===== src/rtl/bus_pkg.sv =====
// Shared types and defaults for the bus transfer controller.
// Latency: n/a (declarations only).
// Backpressure: n/a.
package bus_pkg;

  localparam int DEF_WIDTH    = 8;
  localparam int DEF_N_PORT   = 4;
  localparam int DEF_TURN_CYC = 1;

  typedef enum logic [1:0] {
    IDLE  = 2'd0,
    TURN  = 2'd1,
    DRIVE = 2'd2,
    LATCH = 2'd3
  } xfer_state_t;

  // An index is usable only if it names an existing port.
  function automatic logic idx_ok(input int idx, input int n);
    return (idx >= 0) && (idx < n);
  endfunction

endpackage


===== src/rtl/bus_onehot_dec.sv =====
// Index-to-one-hot decoder with enable; all zeros when disabled or index out of range.
// Latency: combinational.
// Backpressure: none.
module bus_onehot_dec #(
  parameter int N  = 4,
  parameter int IW = 2
) (
  input  logic [IW-1:0] idx,
  input  logic          en,
  output logic [N-1:0]  onehot
);

  // Decode; out-of-range indices match no bit and leave the vector zero.
  always_comb begin
    onehot = '0;
    for (int i = 0; i < N; i++) begin
      if (en && (int'(idx) == i)) begin
        onehot[i] = 1'b1;
      end
    end
  end

endmodule


===== src/rtl/bus_xfer_ctrl.sv =====
// Shared-bus transfer controller: turnaround, drive/settle, latch into destination.
// Latency: TURN_CYC+2 cycles from accept edge to the done pulse.
// Backpressure: req_ready only in IDLE; requests while busy are ignored. Optional XFER_COUNT_EN adds xfer_count.
module bus_xfer_ctrl
  import bus_pkg::*;
#(
  parameter int  WIDTH    = DEF_WIDTH,
  parameter int  N_PORT   = DEF_N_PORT,
  parameter int  TURN_CYC = DEF_TURN_CYC,
  localparam int IW       = (N_PORT > 1) ? $clog2(N_PORT) : 1
) (
  input  logic              clk,
  input  logic              rst_n,
  input  logic              req_valid,
  output logic              req_ready,
  input  logic [IW-1:0]     req_src,
  input  logic [IW-1:0]     req_dst,
  output logic [N_PORT-1:0] drv_en,
  input  logic [WIDTH-1:0]  bus_in,
  output logic [N_PORT-1:0] ld_en,
  output logic [WIDTH-1:0]  cap_data,
  output logic              done,
  output logic              busy
`ifdef XFER_COUNT_EN
  ,
  output logic [15:0]       xfer_count
`endif
);

  localparam int TL = (TURN_CYC > 0) ? TURN_CYC - 1 : 0;
  localparam int CW = (TL > 0) ? $clog2(TL + 1) : 1;
  localparam logic [CW-1:0] TURN_LAST = CW'(TL);

  xfer_state_t state, state_nxt;

  logic [IW-1:0]     src_q, dst_q;
  logic              ok_q;
  logic [CW-1:0]     turn_cnt;
  logic              accept;
  logic              req_ok;
  logic [IW-1:0]     drv_idx;
  logic              drv_on, ld_on;
  logic [N_PORT-1:0] drv_nxt, ld_nxt;

  assign req_ready = (state == IDLE);
  assign busy      = (state != IDLE);
  assign accept    = req_valid && req_ready;
  // A transfer with either index out of range runs its timeline but never touches the bus.
  assign req_ok    = idx_ok(int'(req_src), N_PORT) && idx_ok(int'(req_dst), N_PORT);

  // State register; reset aborts any transfer in flight.
  always_ff @(posedge clk or negedge rst_n) begin
    if (!rst_n) state <= IDLE;
    else        state <= state_nxt;
  end

  // Next-state: optional turnaround, one settle cycle, one latch cycle.
  always_comb begin
    state_nxt = state;
    case (state)
      IDLE:    if (accept) state_nxt = (TURN_CYC == 0) ? DRIVE : TURN;
      TURN:    if (turn_cnt == TURN_LAST) state_nxt = DRIVE;
      DRIVE:   state_nxt = LATCH;
      LATCH:   state_nxt = IDLE;
      default: state_nxt = IDLE;
    endcase
  end

  // Count cycles spent in TURN so the bus stays idle exactly TURN_CYC cycles.
  always_ff @(posedge clk or negedge rst_n) begin
    if (!rst_n)                                     turn_cnt <= '0;
    else if ((state == TURN) && (state_nxt == TURN)) turn_cnt <= turn_cnt + CW'(1);
    else                                            turn_cnt <= '0;
  end

  // Hold the request indices for the whole transfer.
  always_ff @(posedge clk or negedge rst_n) begin
    if (!rst_n) begin
      src_q <= '0;
      dst_q <= '0;
      ok_q  <= 1'b0;
    end else if (accept) begin
      src_q <= req_src;
      dst_q <= req_dst;
      ok_q  <= req_ok;
    end
  end

  // Enables are decoded from the next state so the registered outputs line up with it;
  // with no turnaround the source comes straight from the request being accepted.
  always_comb begin
    drv_idx = accept ? req_src : src_q;
    drv_on  = ((state_nxt == DRIVE) || (state_nxt == LATCH)) && (accept ? req_ok : ok_q);
    ld_on   = (state_nxt == LATCH) && ok_q;
  end

  bus_onehot_dec #(.N(N_PORT), .IW(IW)) u_drv_dec (
    .idx    (drv_idx),
    .en     (drv_on),
    .onehot (drv_nxt)
  );

  bus_onehot_dec #(.N(N_PORT), .IW(IW)) u_ld_dec (
    .idx    (dst_q),
    .en     (ld_on),
    .onehot (ld_nxt)
  );

  // Registered bus enables; reset drops the drivers immediately.
  always_ff @(posedge clk or negedge rst_n) begin
    if (!rst_n) begin
      drv_en <= '0;
      ld_en  <= '0;
    end else begin
      drv_en <= drv_nxt;
      ld_en  <= ld_nxt;
    end
  end

  // Capture the bus at the close of LATCH and pulse done for one cycle.
  always_ff @(posedge clk or negedge rst_n) begin
    if (!rst_n) begin
      cap_data <= '0;
      done     <= 1'b0;
    end else begin
      done <= (state == LATCH);
      if ((state == LATCH) && ok_q) cap_data <= bus_in;
    end
  end

`ifdef XFER_COUNT_EN
  // Completed-transfer counter, advancing with each done pulse and wrapping at 16 bits.
  always_ff @(posedge clk or negedge rst_n) begin
    if (!rst_n)              xfer_count <= '0;
    else if (state == LATCH) xfer_count <= xfer_count + 16'd1;
  end
`endif

endmodule


===== config.mk =====
export PLATFORM = ihp-sg13g2
export DESIGN_NAME = bus_xfer_ctrl
export DESIGN_NICKNAME = d
export VERILOG_FILES = /design/src/rtl/bus_pkg.sv /design/src/rtl/bus_onehot_dec.sv /design/src/rtl/bus_xfer_ctrl.sv
export SDC_FILE = /design/constraint.sdc
export NUM_CORES = 1
export LEC_CHECK = 0
export ABC_CLOCK_PERIOD_IN_PS = 1100
export BUFFER_PORTS_ARGS = -buffer_cell sg13g2_buf_2
export CAP_MARGIN = 15
export CORE_AREA = 20 20 83 86
export CTS_CLUSTER_DIAMETER = 120
export DETAILED_ROUTE_END_ITERATION = 16
export DIE_AREA = 0 0 103 106
export PLACE_DENSITY = 0.7
export SYNTH_ARGS = -nofsm -noshare
export SYNTH_HDL_FRONTEND = slang
export SYNTH_SLANG_ARGS = --single-unit

===== constraint.sdc =====
create_clock -name clk -period 1.1 [get_ports clk]
set_input_delay 0.22 -clock clk [delete_from_list [all_inputs] [get_ports clk]]
set_output_delay 0.22 -clock clk [all_outputs]
set_load 0.02 [all_outputs]

==> metrics.md, run 1 <==
| Metric | Value |
|---|---|
| Outcome | finished, final reports clean |
| Largest net degree at the start of global routing | 9 |
| DRT Pass-1 Iters | 4 |
| Critical path class | flip-flop to output port |
| Die X | 103 µm |
| Post-Synthesis Cells | 64 |
| RePlAce Congestion | 0.514 |
| Setup ws final | 141 ps |
| Nets | 122 |
| Unique masters post-synth | 16 |
| Logic gate share of total power | 29.7% |
| Hold WS | 203 ps |
| Post-CTS Hold Fix Bufs | 0 |
| Clock sinks | 24 |
| Peak VDD IR | 0.00956 V |
| HP Start | bus_in[2] |
| Worst-skew pair later-pin latency | 200 ps |
| Post-CTS setup buffer count | 0 |
| Most instantiated cells after synthesis | dfrbpq_1, mux2_1, inv_1, a21oi_1, nor3_1 |
| Part of the cycle the worst path needs | 87.2% |
| Post-synth top area share | 71.2% |
| # IOs | 34 |
| Die ar. | 0.0109 mm² |
| Slew HR | 91.3% |
| Highest Clock Rate | 1040 MHz |
| Hold depth | 2 |
| Worst Setup Start Kind | flip-flop |
| Setup TNS | 0 ps |
| Fin. Hold Viols | 0 |
| TritonCTS Buffers | 5 |
| CTS tree | built |
| Initial antenna violation count | 0 |
| HPWL Detailed | 2180 µm |
| Int Pwr | 2190 µW |
| DRC | 0 |
| Row count | 16 |
| Antenna viol nets, final | 0 |
| Reg2reg setup slack | 290 ps |
| Root buf cell | buf_2 |
| Synth warnings | 1 |
| Sequential fraction of design power | 61.6% |
| Vias | 588 |
| Sw frac | 25.0% |
| Fin crit period | 959 ps |
| Req. time, crit path | 880 ps |
| Top post-synthesis cells by area | dfrbpq_1, mux2_1, and3_1 |
| Leak pwr | 0.119 µW |
| Setup Viol. Count Final | 0 |
| Power Density | 1450 mW/mm² |
| Area grow syn2layout | 22.2% |
| Slew Limit Fails | 0 |
| Syn avg cell area | 25.8 µm² |
| Via density per instance | 5.60 |
| Post-synthesis cell area | 0.00165 mm² |
| Syn Nets | 79 |
| Post-DR wirelength/cell | 25.9 µm |
| Placeable core area | 0.00377 mm² |
| DR iter-0 viols | 27 |
| RSZ-0062 raised after global routing | false |
| Clock skew | 3.64 ps |
| R2R Path End | cap_data[6] |
| Metal2 wire length | 1360 µm |
| CP arrival | 740 ps |
| Reg clk slew, reported paths | 60 ps |
| Total grt overflow | 0 |
| Clock Power Share | 8.7% |
| Number of port buffers | 33 |
| Reg-to-Reg Start | state[0] |
| Post-synth top flop | dfrbpq_1 |
| Post-place setup slack | 300 ps |
| # diodes | 0 |
| PostCTS Resize Cnt | 0 |
| Register-to-Register Path Depth | 3 |
| Hold Path Class | input pin to flip-flop |
| CTS H-tree depth | 2 |
| Worst Path Max Fanout | 5 |
| Sw power | 729 µW |
| Max-Cap Viols | 0 |
| Num tapcells | 0 |
| Worst Tran Pin Value | 218 ps |
| Wire length on Metal3 | 1350 µm |
| First-pass GRT wire length | 4130 µm |
| Max-fanout violation count | 0 |
| Fin area | 0.00202 mm² |
| Yosys reg bits | 24 |
| CP Capture Type | output port |
| Fraction of layout cells with a size suffix above 1 | 41.0% |
| Initial core utilization | 43.8% |
| All-Layer GR Usage | 3.79% |
| Sequential area share after synthesis | 71.2% |
| Cell Area, Placed | 0.00197 mm² |
| Top-count cell post-synth | dfrbpq_1 |
| WHS Endpoint | cap_data[2] |
| Filler Cell Count | 220 |
| Synth area leader | dfrbpq_1 |
| Die span in y | 106 µm |
| Clk buf depth | 2 |
| Total wire length | 2720 µm |
| Vias in the first global route | 635 |
| Metal4 WL | 2 µm |
==> layer usage <==
metal	up-vias	part of all wire (%)	global-route usage, %
Metal1	322	-	-
Metal2	264	50	9.24
Metal3	2	50	6.32
Metal4	0	0.074	0
Metal5	-	0	0
==> per-stage QoR <==
stage	utilization (%)	total power, µW	instances
after floorplan	-	2360	64
after CTS	53.5	2960	105
after detailed placement	52.3	2710	100
final	53.5	2920	105
after global placement	52.3	2690	100
after global routing	53.5	3070	105
==> power by group through the flow <==
stage	Combinational, µW	Clock, µW	Sequential, µW
floorplan	421	0	1940
global placement	876	0	1810
detailed placement	886	0	1820
CTS	890	264	1800
global route	945	300	1820
finish	866	255	1800
==> cell families (layout without fill, tap and decap cells) <==
kind of cell / Yosys count / count (layout) / share of synthesized area, %
multiplexers: 11 / 11 / 12.1
buffers and inverters: 6 / 47 / 2.31
AND/OR/NAND/NOR: 17 / 17 / 10.8
AO/OA/AOI/OAI: 5 / 5 / 2.75
XOR/XNOR: 1 / 1 / 0.879
flip-flops: 24 / 24 / 71.2
==> state kept, by name, summed over array words and instances, names as in the netlist <==
signal    cells
src_q         2
state         2
drv_en        4
dst_q         2
cap_data      8
done          1
ld_en         4
ok_q          1
==> cell type report <==
cell class / instances / area (µm²) / share of cell area (%)
Multi-Input combinational cell: 34 / 437 / 21.7
Sequential cell: 24 / 1180 / 58.3
Inverter: 6 / 38.1 / 1.89
Timing Repair Buffer: 36 / 321 / 15.9
Clock buffer: 5 / 45.4 / 2.25
==> cells in the final DEF, fill, tap and decap left out <==
cell,count
nand2b_1,1
nand3_1,2
xor2_1,1
or2_2,1
nand3b_1,2
nand2_1,1
buf_2,38
inv_4,1
a21oi_1,4
buf_1,3
dfrbpq_1,24
nor3_1,4
and2_2,1
o21ai_1,1
nand2_2,2
inv_1,5
and3_1,3
mux2_1,11
==> worst max-delay path: stages, from the launching register on <==
cell and delay [ps]:
dfrbpq_1 220, or2_2 180, inv_4 40, buf_2 100
==> worst max path at each step <==
stage	startpoint	to	slack (ps)	cells past startpoint
CTS	state[0]	req_ready	120	3
global placement	state[1]	cap_data[6]	340	3
finish	state[0]	req_ready	140	3
detailed placement	state[0]	cap_data[6]	300	3
floorplan	state[0]	dst_q[1]	330	4
global route	state[0]	req_ready	80	3
(Power assumes the default switching activity.)
==> run 2, diff against run 1 <==
Settings changed: CORE_AREA 20 20 83 86 to 24 24 87 90, DIE_AREA 0 0 103 106 to 0 0 111 114.
==> run 2 against run 1 <==
Against the previous run: wire length is 6.0% higher; sequential power about the same; final cell count did not move; critical path type unchanged.
==> metrics.md, run 2 (synthesized netlist as in run 1, its figures left out) <==
| Metric | Value |
|---|---|
| RePlAce Congestion | 0.539 (was 0.514) |
| Die ar. | 0.0127 mm² (was 0.0109 mm²) |
| Initial core utilization | 43.4% (was 43.8%) |
| First-pass GRT wire length | 4380 µm (was 4130 µm) |
| Initial antenna violation count | 0 (unchanged) |
| DR iter-0 viols | 9 (was 27) |
| # diodes | 0 (unchanged) |
| Area grow syn2layout | 22.2% (unchanged) |
| Leak pwr | 0.123 µW (was 0.119 µW) |
| CTS H-tree depth | 2 (unchanged) |
| All-Layer GR Usage | 3.43% (was 3.79%) |
| Power Density | 1450 mW/mm² (about the same) |
| Die span in y | 114 µm (was 106 µm) |
| Clk buf depth | 2 (unchanged) |
| Fin. Hold Viols | 0 (unchanged) |
| Peak VDD IR | 0.0105 V (was 0.00956 V) |
| Vias in the first global route | 654 (was 635) |
| DRC | 0 (unchanged) |
| Worst Tran Pin Value | 220 ps (was 218 ps) |
| Reg-to-Reg Start | state[0] (unchanged) |
| Post-DR wirelength/cell | 27.4 µm (was 25.9 µm) |
| CP arrival | 740 ps (about the same) |
| Commonest non-fill, non-tap cell in the layout | buf_2 (unchanged) |
| Fraction of layout cells with a size suffix above 1 | 41.0% (unchanged) |
| Via density per instance | 5.62 (was 5.60) |
| Worst Setup Start Kind | flip-flop (unchanged) |
| Max reg flops | 8 (unchanged) |
| Hold Path Class | input pin to flip-flop (unchanged) |
| Vias | 590 (was 588) |
| Post-CTS Hold Fix Bufs | 0 (unchanged) |
| Clock skew | 4.82 ps (was 3.64 ps) |
| Slew HR | 91.2% (was 91.3%) |
| Number of port buffers | 33 (unchanged) |
| Highest Clock Rate | 1040 MHz (about the same) |
| Num tapcells | 0 (unchanged) |
| Root buf cell | buf_2 (unchanged) |
| TritonCTS Buffers | 5 (unchanged) |
| HP Start | bus_in[1] (was bus_in[2]) |
| CTS tree | built (unchanged) |
| Nets | 122 (unchanged) |
| Crit path from | state[0] (unchanged) |
| Reg clk slew, reported paths | 60 ps (about the same) |
| Commonest non-fill, non-tap cells in the layout | buf_2, dfrbpq_1, mux2_1 (unchanged) |
| Row count | 16 (unchanged) |
| Req. time, crit path | 880 ps (about the same) |
| Post-CTS setup buffer count | 0 (unchanged) |
| Metal4 WL | 0 µm (was 2 µm) |
| DRT Pass-1 Iters | 4 (unchanged) |
| Largest net degree at the start of global routing | 9 (unchanged) |
| Antenna viol nets, final | 0 (unchanged) |
| Placeable core area | 0.00380 mm² (was 0.00377 mm²) |
| CP Capture Type | output port (unchanged) |
| Setup Viol. Count Final | 0 (unchanged) |
| Total wire length | 2880 µm (was 2720 µm) |
| Outcome | finished, final reports clean (unchanged) |
| Clock sinks | 24 (unchanged) |
| Filler Cell Count | 210 (was 220) |
| PostCTS Resize Cnt | 0 (unchanged) |
| HPWL Detailed | 2400 µm (was 2180 µm) |
| Metal2 wire length | 1400 µm (was 1360 µm) |
| Max layer used | Metal3 (was Metal4) |
| Tot Pwr | 2930 µW (was 2920 µW) |
| Biggest regs | cap_data (8), drv_en (4), ld_en (4) (unchanged) |
| Die X | 111 µm (was 103 µm) |
| Setup TNS | 0 ps (unchanged) |
| Slew Limit Fails | 0 (unchanged) |
| Worst-skew pair later-pin latency | 200 ps (about the same) |
| Wire length on Metal3 | 1480 µm (was 1350 µm) |
| Part of the cycle the worst path needs | 87.2% (about the same) |
| Max-fanout violation count | 0 (unchanged) |
| Fin crit period | 959 ps (about the same) |
| Max-Cap Viols | 0 (unchanged) |
| Worst Path Max Fanout | 5 (unchanged) |
| RSZ-0062 raised after global routing | false (unchanged) |
| Most flop-heavy register | cap_data (unchanged) |
| Total grt overflow | 0 (unchanged) |
| Critical path class | flip-flop to output port (unchanged) |
| # IOs | 34 (unchanged) |
-- run 2: layout make-up --
cell class,count,area (µm²),share of cell area [%]
inverters,6,38.1,1.89
clock buffers,5,45.4,2.25
multi-input cells,34,437,21.7
repair buffers,36,321,15.9
flip-flops and latches,24,1180,58.3
-- run 2: worst paths after layout --
kind / end / slack (ps) / cells after the start
worst min-delay path: cap_data[1] / 210 / 2
worst min register to register: ld_en[0] / 300 / 1
min in group asynchronous: src_q[1] / 220 / 1
worst max register to register: cap_data[4] / 280 / 3
worst max-delay path: req_ready / 140 / 3
max in group asynchronous: cap_data[4] / 590 / 2
-- run 2: routing by layer --
| layer | GRT usage, % | up-vias |
|---|---|---|
| Metal4 | 0 | 0 |
| Metal5 | 0 | - |
| Metal2 | 7.91 | 269 |
| Metal3 | 6.05 | 0 |
| Metal1 | - | 321 |
-- run 2: report_power, final --
part,internal [µW],switching (µW),total [µW]
clock,90.7,162,252
combinational,423,456,878
sequential,1680,123,1800
total,2190,740,2930
-- run 2: stage by stage --
step	hold WS, ps	area (µm²)	setup slack, ps	utilization, %	cells
global route	181	2020	71.7	53.1	105
floorplan	261	1650	327	-	64
detailed placement	289	1970	291	51.9	100
finish	209	2020	141	53.1	105
CTS	201	2020	128	53.1	105
global placement	279	1970	343	51.9	100
-- run 2: critical path: stages (launching register included) --
cell and delay [ps]:
dfrbpq_1 230, or2_2 180, inv_4 40, buf_2 100
==> run 3, diff against run 2 <==
Settings changed: MAX_ROUTING_LAYER set to Metal4.
==> run 3 against run 2 <==
Against the previous run: power hardly changed; final cell count is the same; critical path depth did not move; combinational power about the same; core utilization is the same; flip-flop and latch count unchanged; clock-buffer cell count stayed put; die area unchanged; wire length hardly changed; critical endpoint unchanged.
==> metrics.md, run 3 (synthesized netlist as in run 1, its figures left out) <==
| Metric | Value |
|---|---|
| Outcome | finished, final reports clean (unchanged) |
| Num tapcells | 0 (unchanged) |
| # diodes | 0 (unchanged) |
| Grt Metal2 use | 7.91% (unchanged) |
| Root buf cell | buf_2 (unchanged) |
| Metal3 usage | 6.05% (unchanged) |
| Via density per instance | 5.57 (was 5.62) |
| Peak VDD IR | 0.0105 V (about the same) |
| Worst Tran Pin Value | 222 ps (was 220 ps) |
| Initial core utilization | 43.4% (unchanged) |
| CP Capture Type | output port (unchanged) |
| Most flop-heavy register | cap_data (unchanged) |
| Register-to-Register Path Depth | 3 (unchanged) |
| TritonCTS Buffers | 5 (unchanged) |
| Total grt overflow | 0 (unchanged) |
| Filler Cell Count | 210 (unchanged) |
| DR iter-0 viols | 9 (unchanged) |
| Post-CTS Hold Fix Bufs | 0 (unchanged) |
| All-Layer GR Usage | 4.80% (was 3.43%) |
| Worst Path Max Fanout | 5 (unchanged) |
| Sequential fraction of design power | 61.4% (about the same) |
| CTS tree | built (unchanged) |
| PostCTS Resize Cnt | 0 (unchanged) |
| CP peak stage delay | 220 ps (was 230 ps) |
| Die span in y | 114 µm (unchanged) |
| Die X | 111 µm (unchanged) |
| Reg2reg setup slack | 280 ps (about the same) |
| Max reg flops | 8 (unchanged) |
| Fraction of layout cells with a size suffix above 1 | 41.0% (unchanged) |
| Post-DR wirelength/cell | 27.4 µm (about the same) |
| Clock sinks | 24 (unchanged) |
| Vias in the first global route | 659 (was 654) |
| Power Density | 1450 mW/mm² (about the same) |
| HP Start | bus_in[1] (unchanged) |
| Worst path cell trace | or2_2 > inv_4 > buf_2 (unchanged) |
| RePlAce Congestion | 0.674 (was 0.539) |
| Sw frac | 25.3% (about the same) |
| Logic gate share of total power | 30.0% (about the same) |
| First-pass GRT wire length | 4390 µm (was 4380 µm) |
| Vias | 585 (was 590) |
| Setup TNS | 0 ps (unchanged) |
| Buf+Inv Stages, Crit Path | 2 (unchanged) |
| Worst path top cell family by delay | flip-flops (unchanged) |
| WHS Endpoint | cap_data[1] (unchanged) |
| Int Pwr | 2190 µW (about the same) |
| Initial antenna violation count | 0 (unchanged) |
| Highest Clock Rate | 1040 MHz (about the same) |
| Die ar. | 0.0127 mm² (unchanged) |
| Fin. Hold Viols | 0 (unchanged) |
| Hold depth | 2 (unchanged) |
| FF/Latch Area | 0.00118 mm² (unchanged) |
| Max-Cap Viols | 0 (unchanged) |
| Worst-skew pair later-pin latency | 200 ps (about the same) |
| Total wire length | 2880 µm (about the same) |
| Sw power | 740 µW (about the same) |
| Util after Layout | 53.1% (unchanged) |
| Reg-to-Reg Start | state[0] (unchanged) |
| CP arrival | 740 ps (about the same) |
| Clk buf depth | 2 (unchanged) |
| Area grow syn2layout | 22.2% (unchanged) |
| Reg clk slew, reported paths | 60 ps (about the same) |
| Max-fanout violation count | 0 (unchanged) |
| Fin crit period | 958 ps (was 959 ps) |
| Slew HR | 91.1% (was 91.2%) |
| Nets | 122 (unchanged) |
| Area of the multi-input gates | 437 µm² (unchanged) |
| DRC | 0 (unchanged) |
| Slew Limit Fails | 0 (unchanged) |
| Critical Path Stages | 3 (unchanged) |
| Post-CTS setup buffer count | 0 (unchanged) |
| Critical path class | flip-flop to output port (unchanged) |
| RSZ-0062 raised after global routing | false (unchanged) |
| Largest net degree at the start of global routing | 9 (unchanged) |
| Commonest non-fill, non-tap cells in the layout | buf_2, dfrbpq_1, mux2_1 (unchanged) |
| Req. time, crit path | 880 ps (about the same) |
| Metal4 usage | 0% (unchanged) |
| HPWL Detailed | 2400 µm (unchanged) |
| Antenna viol nets, final | 0 (unchanged) |
| Clock Power Share | 8.6% (about the same) |
| Row count | 16 (unchanged) |
| DRT Pass-1 Iters | 3 (was 4) |
| Worst Setup Start Kind | flip-flop (unchanged) |
| Biggest regs | cap_data (8), drv_en (4), ld_en (4) (unchanged) |
| Placeable core area | 0.00380 mm² (unchanged) |
| Busiest metal layer after global routing | Metal2 (unchanged) |
| Commonest non-fill, non-tap cell in the layout | buf_2 (unchanged) |
| # IOs | 34 (unchanged) |
| Critical path's slowest cell | dfrbpq_1 (unchanged) |
| Clock skew | 4.34 ps (was 4.82 ps) |
| Part of the cycle the worst path needs | 87.1% (was 87.2%) |
| CTS H-tree depth | 2 (unchanged) |
| Hold Path Class | input pin to flip-flop (unchanged) |
| Number of port buffers | 33 (unchanged) |
| Leak pwr | 0.123 µW (unchanged) |
| Setup Viol. Count Final | 0 (unchanged) |
| R2R Path End | cap_data[4] (unchanged) |
[run 3: cell counts in the layout (fill, tap and decap cells not counted)]
Identical to the previous run, type by type.
[run 3: worst max-delay path by stage]
stage                         from     endpoint
after floorplan           state[0]     dst_q[1]
after global placement    state[1]  cap_data[4]
after detailed placement  state[1]  cap_data[4]
after CTS                 state[0]    req_ready
after global routing      state[0]    req_ready
final                     state[0]    req_ready
[run 3: routing by layer]
layer / vias up / part of all wire [%] / routed length, µm
Metal1: 321 / - / -
Metal2: 264 / 49 / 1410
Metal3: 0 / 51 / 1470
Metal4: 0 / 0 / 0
Metal5: - / 0 / 0
[run 3: stage by stage]
stage	worst slack, ps	instance area [µm²]	hold slack (ps)	total power [µW]	std cells
floorplan	327	1650	261	2360	64
global placement	343	1970	279	2690	100
detailed placement	291	1970	289	2720	100
CTS	128	2020	201	2970	105
global route	71.7	2020	181	3090	105
finish	142	2020	210	2930	105
[run 3: layout make-up]
type,count,share of cell area (%)
inverter,6,1.89
multi-input combinational,34,21.7
sequential,24,58.3
timing repair buffer,36,15.9
clock buffer,5,2.25
[run 3: power groups by stage]
stage	clock network, µW	logic, µW	registers (µW)
2_1_floorplan	0	421	1940
3_3_place_gp	0	880	1810
3_5_place_dp	0	894	1830
4_1_cts	263	900	1800
5_1_grt	299	964	1830
6_report	252	880	1800
